$ cat src/rtl/fb_arbiter.sv
// Framebuffer SRAM arbiter: shares one single-port SRAM between scanout and draw ports.
// Priority follows vblank, with a starvation escape for draw and a fixed 2-cycle read return.
module fb_arbiter #(
  parameter int AW       = 19,
  parameter int DW       = 8,
  parameter int MAX_WAIT = 15
) (
  input  logic          CLOCK_50,
  input  logic          RESET_N,
  input  logic          vblank,
  input  logic          scan_req,
  input  logic [AW-1:0] scan_addr,
  output logic          scan_gnt,
  output logic          scan_rvalid,
  output logic [DW-1:0] scan_rdata,
  input  logic          draw_req,
  input  logic          draw_we,
  input  logic [AW-1:0] draw_addr,
  input  logic [DW-1:0] draw_wdata,
  output logic          draw_gnt,
  output logic          draw_rvalid,
  output logic [DW-1:0] draw_rdata,
  output logic          mem_en,
  output logic          mem_we,
  output logic [AW-1:0] mem_addr,
  output logic [DW-1:0] mem_wdata,
  input  logic [DW-1:0] mem_rdata
);

  typedef enum logic [1:0] {
    SCAN_PRI   = 2'd0,
    DRAW_PRI   = 2'd1,
    FORCE_DRAW = 2'd2
  } mode_e;

  localparam logic [7:0] MAX_WAIT_C = 8'(MAX_WAIT);

  mode_e         mode_q, mode_d;
  logic [7:0]    wait_cnt_q, wait_cnt_d;
  logic          mem_en_q, mem_en_d;
  logic          mem_we_q, mem_we_d;
  logic [AW-1:0] mem_addr_q, mem_addr_d;
  logic [DW-1:0] mem_wdata_q, mem_wdata_d;
  logic          tag1_vld_q, tag1_vld_d;
  logic          tag1_draw_q, tag1_draw_d;
  logic          tag2_vld_q, tag2_vld_d;
  logic          tag2_draw_q, tag2_draw_d;
  logic [DW-1:0] scan_rdata_q, scan_rdata_d;
  logic [DW-1:0] draw_rdata_q, draw_rdata_d;
  logic          scan_win;
  logic          draw_win;

  // Grant decision for the current cycle; both grants are suppressed while reset is held.
  always_comb begin
    scan_win = 1'b0;
    draw_win = 1'b0;
    if (!RESET_N) begin
      scan_win = 1'b0;
      draw_win = 1'b0;
    end else begin
      case (mode_q)
        SCAN_PRI: begin
          scan_win = scan_req;
          draw_win = draw_req & ~scan_req;
        end
        DRAW_PRI, FORCE_DRAW: begin
          draw_win = draw_req;
          scan_win = scan_req & ~draw_req;
        end
        default: begin
          scan_win = 1'b0;
          draw_win = 1'b0;
        end
      endcase
    end
  end

  assign scan_gnt = scan_win;
  assign draw_gnt = draw_win;

  // Starvation counter and arbitration mode; a due forced draw beats leaving DRAW_PRI.
  always_comb begin
    wait_cnt_d = wait_cnt_q;
    mode_d     = mode_q;
    if (!draw_req || draw_win) begin
      wait_cnt_d = 8'd0;
    end else if (wait_cnt_q != MAX_WAIT_C) begin
      wait_cnt_d = wait_cnt_q + 8'd1;
    end else begin
      wait_cnt_d = wait_cnt_q;
    end
    case (mode_q)
      SCAN_PRI: begin
        if (wait_cnt_q == MAX_WAIT_C) begin
          mode_d = FORCE_DRAW;
        end else if (vblank) begin
          mode_d = DRAW_PRI;
        end else begin
          mode_d = SCAN_PRI;
        end
      end
      DRAW_PRI: begin
        if (vblank) begin
          mode_d = DRAW_PRI;
        end else if (wait_cnt_q == MAX_WAIT_C) begin
          mode_d = FORCE_DRAW;
        end else begin
          mode_d = SCAN_PRI;
        end
      end
      FORCE_DRAW: begin
        if (vblank) begin
          mode_d = DRAW_PRI;
        end else begin
          mode_d = SCAN_PRI;
        end
      end
      default: mode_d = SCAN_PRI;
    endcase
  end

  // SRAM command for the winner, plus the owner/read tag that follows it down the pipe.
  always_comb begin
    mem_en_d    = scan_win | draw_win;
    mem_we_d    = draw_win & draw_we;
    mem_addr_d  = mem_addr_q;
    mem_wdata_d = mem_wdata_q;
    if (draw_win) begin
      mem_addr_d = draw_addr;
    end else if (scan_win) begin
      mem_addr_d = scan_addr;
    end else begin
      mem_addr_d = mem_addr_q;
    end
    if (draw_win && draw_we) begin
      mem_wdata_d = draw_wdata;
    end else begin
      mem_wdata_d = mem_wdata_q;
    end
    tag1_vld_d  = scan_win | (draw_win & ~draw_we);
    tag1_draw_d = draw_win;
    tag2_vld_d  = tag1_vld_q;
    tag2_draw_d = tag1_draw_q;
  end

  // Read return: SRAM data passes straight through when the tag matures, else last value held.
  always_comb begin
    scan_rvalid  = tag2_vld_q & ~tag2_draw_q;
    draw_rvalid  = tag2_vld_q & tag2_draw_q;
    scan_rdata_d = scan_rdata_q;
    draw_rdata_d = draw_rdata_q;
    if (scan_rvalid) begin
      scan_rdata_d = mem_rdata;
    end else begin
      scan_rdata_d = scan_rdata_q;
    end
    if (draw_rvalid) begin
      draw_rdata_d = mem_rdata;
    end else begin
      draw_rdata_d = draw_rdata_q;
    end
    scan_rdata = scan_rdata_d;
    draw_rdata = draw_rdata_d;
  end

  // State registers with synchronous active-low reset.
  always_ff @(posedge CLOCK_50) begin
    if (!RESET_N) begin
      mode_q       <= SCAN_PRI;
      wait_cnt_q   <= 8'd0;
      mem_en_q     <= 1'b0;
      mem_we_q     <= 1'b0;
      mem_addr_q   <= {AW{1'b0}};
      mem_wdata_q  <= {DW{1'b0}};
      tag1_vld_q   <= 1'b0;
      tag1_draw_q  <= 1'b0;
      tag2_vld_q   <= 1'b0;
      tag2_draw_q  <= 1'b0;
      scan_rdata_q <= {DW{1'b0}};
      draw_rdata_q <= {DW{1'b0}};
    end else begin
      mode_q       <= mode_d;
      wait_cnt_q   <= wait_cnt_d;
      mem_en_q     <= mem_en_d;
      mem_we_q     <= mem_we_d;
      mem_addr_q   <= mem_addr_d;
      mem_wdata_q  <= mem_wdata_d;
      tag1_vld_q   <= tag1_vld_d;
      tag1_draw_q  <= tag1_draw_d;
      tag2_vld_q   <= tag2_vld_d;
      tag2_draw_q  <= tag2_draw_d;
      scan_rdata_q <= scan_rdata_d;
      draw_rdata_q <= draw_rdata_d;
    end
  end

  assign mem_en    = mem_en_q;
  assign mem_we    = mem_we_q;
  assign mem_addr  = mem_addr_q;
  assign mem_wdata = mem_wdata_q;

endmodule

$ cat config.mk
export PLATFORM = ihp-sg13g2
export DESIGN_NAME = fb_arbiter
export DESIGN_NICKNAME = d
export VERILOG_FILES = /design/src/rtl/fb_arbiter.sv
export SDC_FILE = /design/constraint.sdc
export NUM_CORES = 1
export LEC_CHECK = 0
export ABC_AREA = 0
export BUFFER_PORTS_ARGS = -buffer_cell sg13g2_buf_2
export CAP_MARGIN = 20
export CORE_MARGIN = 30
export CORE_UTILIZATION = 52
export CTS_BUF_LIST = sg13g2_buf_4 sg13g2_buf_8 sg13g2_buf_16
export DETAILED_ROUTE_END_ITERATION = 7
export PLACE_DENSITY = 0.85
export SLEW_MARGIN = 10
export SYNTH_ARGS = -nofsm -noshare
export SYNTH_HDL_FRONTEND = slang
export SYNTH_SLANG_ARGS = --single-unit
$ cat constraint.sdc
create_clock -name CLOCK_50 -period 1.24 [get_ports CLOCK_50]
set_input_delay 0.372 -clock CLOCK_50 [delete_from_list [all_inputs] [get_ports CLOCK_50]]
set_output_delay 0.372 -clock CLOCK_50 [all_outputs]
set_load 0.1 [all_outputs]
# Word-level counts from Yosys, hierarchy flattened
# Index checks and enable logic that the tools add are counted.
# totals
ff_bits	59
out_inout_bits	49
inputBits	60
# op_classes
n_mux	13
n_addsub	1
n_reduce_logical	7
eq_ne	4
n_bitwise	13
# op_table
op	count
$mux W19	2
$mux W8	2
$add A8 B1 Y8 const B	1
$eq A8 B4 Y1 const B	1
$ne A8 B4 Y1 const B	1
$and A1 B1 Y1	6
$mux W2	3
$pmux W2 S3	1
$not A1 Y1	5
$pmux W1 S2	2
$reduce_or A2 Y1	2
$mux W1	3
$eq A2 B1 Y1 const B	1
$eq A2 B2 Y1 const B	1
$logic_not A2 Y1	1
$or A1 B1 Y1	2
$reduce_bool A2 Y1	1
$logic_and A1 B1 Y1	1
$logic_not A1 Y1	1
$logic_or A1 B1 Y1	1

# Depth between registers and ports, before layout
# logic_depth
depth_word	6
mapped_depth	6
depth_no_buf	4

# Least setup slack after synthesis
# No wires, ideal clock.
# synth_timing
path_kind	input -> output
start	in RESET_N
end	out draw_gnt
t_required_ns	0.868
n_path_buf	2
arrival_ns	1.270
cell_stages	4
setup_slack_ns	-0.402
cell_sequence	buf_8 > nand2_1 > buf_1 > nor2_1
# synth_between
elab_chain_cells	1
# synth_lines
element	line_no	text
from (decl)	9	input logic RESET_N,
$mux W1	57	if (!RESET_N) begin
to (decl)	20	output logic draw_gnt,
# No other way between the ends.

# Worst setup path in the final report
# layout_timing
start	reg tag2_vld_q
end	out scan_rdata[4]
# layout_between
elab_chain_cells	2
# layout_lines
element	line_no	text
from (decl)	46	logic tag2_vld_q, tag2_vld_d;
from (signal assigned)	190	tag2_vld_q <= tag2_vld_d;
$and A1 B1 Y1	148	scan_rvalid = tag2_vld_q & ~tag2_draw_q;
$mux W8	152	if (scan_rvalid) begin
to (decl)	15	output logic [DW-1:0] scan_rdata,
# No other way between the ends.

==> results.py <==
metrics = {
    "timing": {
        "drv_fanout": 1,
        "layout_min_cycle_time_ps": 1600,
        "rsz0062_at_grt": "yes",
        "tightest_slew_ps": 326,
        "slew_viol_final": 0,
        "fmax_ghz": 0.624,
        "fin_ws_ps": -363,
        "hold_viol": 0,
        "maxSlewHeadroom_pct": 87.0,
        "setup_viol": 20,
        "finClkSkew_ps": 2.20,
        "finalCritPeriodShare_pct": 129,
    },
    "synth": {
        "ys_seq_area_share_pct": 52.4,
        "yosysWarnings": 1,
        "ys_ff_latch": 59,
        "syn_inst": 306,
        "avgSynthCellArea_sq_um": 18.0,
        "synthesis.area_sq_mm": 0.00552,
        "netlist-cell-type-count": 29,
    },
    "power": {
        "total_power_mw": 6.25,
        "irDropWorstVdd_v": 0.00591,
        "leakagePower_nw": 207,
        "power.density_mw_per_mm2": 700,
    },
    "detailed_routing": {
        "ant_nets": 0,
        "firstDrtPassIters": 4,
        "wl_per_cell_um": 31.5,
        "vias": 3219,
        "vias_per_cell": 5.91,
        "first_iter_violations": 206,
        "drc_errors": 0,
        "wirelength_um": 17200,
    },
    "worst_setup_path": {
        "r2r_start": "mode_q[1]",
        "r2r_slack_ps": 30,
        "cp.required_ps": 870,
        "crit_arrival_ps": 1230,
        "critPathLaunchType": "flip-flop",
        "max_stage_delay_ps": 220,
        "worstSetupEndpointType": "output pin",
        "cp_max_fo": 7,
        "critPathSlowestCell": "mux2_2",
        "crit_family": "buffers and inverters",
        "critPathBufInv": 2,
        "r2r_end": "mem_addr[17]",
        "critical_path_class": "reg -> out",
        "reg2reg_depth": 9,
        "cp_cell_sequence": "nor2b_2 -> buf_8 -> mux2_2 -> buf_16",
    },
    "global_routing": {
        "grt_pass1_wl_um": 22900,
        "grt_pass1_vias": 3015,
        "antenna_found_initial": 0,
        "track_usage_pct": 7.97,
        "grt_max_degree": 17,
        "grt_overflow": 0,
    },
    "final_layout": {
        "final_layout_size_suffix_gt1_share_pct": 32.7,
        "multiInputGateArea_sq_mm": 0.00214,
        "n_antenna_cell": 0,
        "fill_cells": 329,
        "fin_util_pct": 85.2,
        "final_nets": 602,
        "postLayoutCellArea_sq_mm": 0.00893,
        "seqCellArea_sq_mm": 0.00290,
        "area_growth_pct": 62.0,
        "stdcell_count": 545,
    },
    "place": {
        "gp_congestion": 0.559,
        "place_hpwl_um": 10800,
        "io_buffers": 108,
        "dp_cells": 489,
        "placed_cell_area_sq_mm": 0.00732,
    },
    "hold_path": {
        "min_path_type": "in -> reg",
        "hold_start": "draw_we",
        "hold_end": "tag1_vld_q",
        "holdPathStages": 2,
    },
    "clocking": {
        "postCtsHoldBufs": 0,
        "cts_sinks": 59,
        "cts_buffers": 17,
        "clock_latency_ps": 450,
        "clk_path_buf_depth": 2,
        "htreeDepth": 4,
        "cts.reportedPaths.clkPinSlew_ps": 30,
        "cts_tree": "built",
        "clockRootBuffer": "buf_4",
    },
    "status": {
        "violations": "max-fanout violations, negative setup slack",
        "status": "finished, violations left",
    },
    "floorplan": {
        "die_y_um": 163,
        "fp.dieArea_sq_mm": 0.0266,
        "rows": 27,
        "start_util_pct": 52.6,
        "ios": 109,
        "core_region_area_sq_mm": 0.0105,
        "die_width_um": 163,
        "nWellTaps": 0,
    },
    "run": {
        "maxCapViolations": 0,
    },
}
-- final cells by class --
cell class              instances  area share [%]
inverters                      23            1.56
clock inverters                 5           0.305
multi-input cells             196            23.9
flip-flops and latches         59            32.4
tie cells                      59            4.79
clock buffers                  17            8.29
repair buffers                186            28.7
-- cells by family after synthesis --
family / after synthesis / share of synthesized area [%]
compound gates: 48 / 8.13
xor+xnor: 3 / 0.789
buf+inv: 50 / 9.34
flops: 59 / 52.4
mux: 24 / 7.89
other cells: 1 / 0.132
simple gates: 121 / 21.3
-- registers in the layout, summed over array words and instances (netlist names) --
| signal | flops |
|---|---|
| wait_cnt_q | 8 |
| tag1_vld_q | 1 |
| tag2_draw_q | 1 |
| mem_en | 1 |
| mem_we | 1 |
| mode_q | 2 |
| tag1_draw_q | 1 |
| mem_addr | 19 |
| tag2_vld_q | 1 |
| scan_rdata_q | 8 |
| mem_wdata | 8 |
| draw_rdata_q | 8 |
-- where the power goes --
group	internal [mW]	switching, mW	total [mW]
Clock	1.98	0.739	2.72
Combinational	0.315	0.513	0.828
Sequential	2.67	0.0370	2.71
-- cells in the mapped netlist --
master / number / area [sq um]
dfrbpq_1: 59 / 2890
nor3_1: 37 / 336
and2_1: 30 / 272
a21oi_1: 24 / 218
mux2_1: 24 / 435
inv_1: 23 / 125
nand4_1: 21 / 229
o21ai_1: 21 / 191
buf_8: 10 / 236
buf_2: 9 / 81.6
nor2_1: 9 / 65.3
buf_1: 6 / 43.5
nand2_1: 5 / 36.3
nand3_1: 4 / 36.3
nor3_2: 4 / 65.3
and3_1: 3 / 38.1
xor2_1: 3 / 43.5
a21o_1: 2 / 25.4
buf_4: 2 / 29.0
a21oi_2: 1 / 14.5
and4_1: 1 / 14.5
nand2_2: 1 / 10.9
nand2b_1: 1 / 9.07
nor2_2: 1 / 10.9
nor2b_1: 1 / 9.07
nor4_1: 1 / 10.9
nor4_2: 1 / 21.8
or2_2: 1 / 10.9
tiehi: 1 / 7.26
-- what timing repair did --
item,CTS,global route
setup endpoints to repair,45,44
setup buffers,18,16
pin swaps,4,5
resized for setup,62,29
-- metrics by stage --
step	setup slack [ps]	hold WS, ps	setup TNS, ps
after floorplan	-93.4	249	-93.4
after global placement	-28.1	252	-28.1
after CTS	-354	43.7	-5680
final	-363	57.3	-5830
after global routing	-449	48.8	-7050
after detailed placement	-126	255	-994
-- worst max-delay path by stage --
stage | slack (ps) | to | start | depth (start not counted)
after floorplan | -90 | draw_gnt | scan_req | 4
after global placement | -30 | scan_gnt | draw_req | 6
after detailed placement | -130 | mem_addr[5] | draw_req | 8
after CTS | -350 | scan_rdata[0] | tag2_vld_q | 4
after global routing | -450 | scan_gnt | mode_q[1] | 5
final | -360 | scan_rdata[4] | tag2_vld_q | 4
-- cell usage in the layout, fill, tap and decap left out, types with 2 or more instances in the layout --
cell       n
nor2_1     8
and3_1     3
buf_8     27
inv_1     26
nand2_2    2
buf_1     56
nor3_1    37
a21o_1     2
tiehi     59
nand2_1    4
and2_1    30
mux2_1    11
xor2_1     3
dfrbpq_2   4
buf_4     22
nor3_2     4
o21ai_1   21
nor2_2     2
mux2_2    13
buf_16    29
buf_2     69
nand3_1    4
nand4_1   21
dfrbpq_1  55
a21oi_1   24
-- routing by layer --
metal	GRT usage, %	wire length, um
Metal2	22.1	9770
Metal5	0	0
Metal3	10.5	6190
Metal4	0.699	1240
No activity file was read; power rests on OpenSTA's default activity.
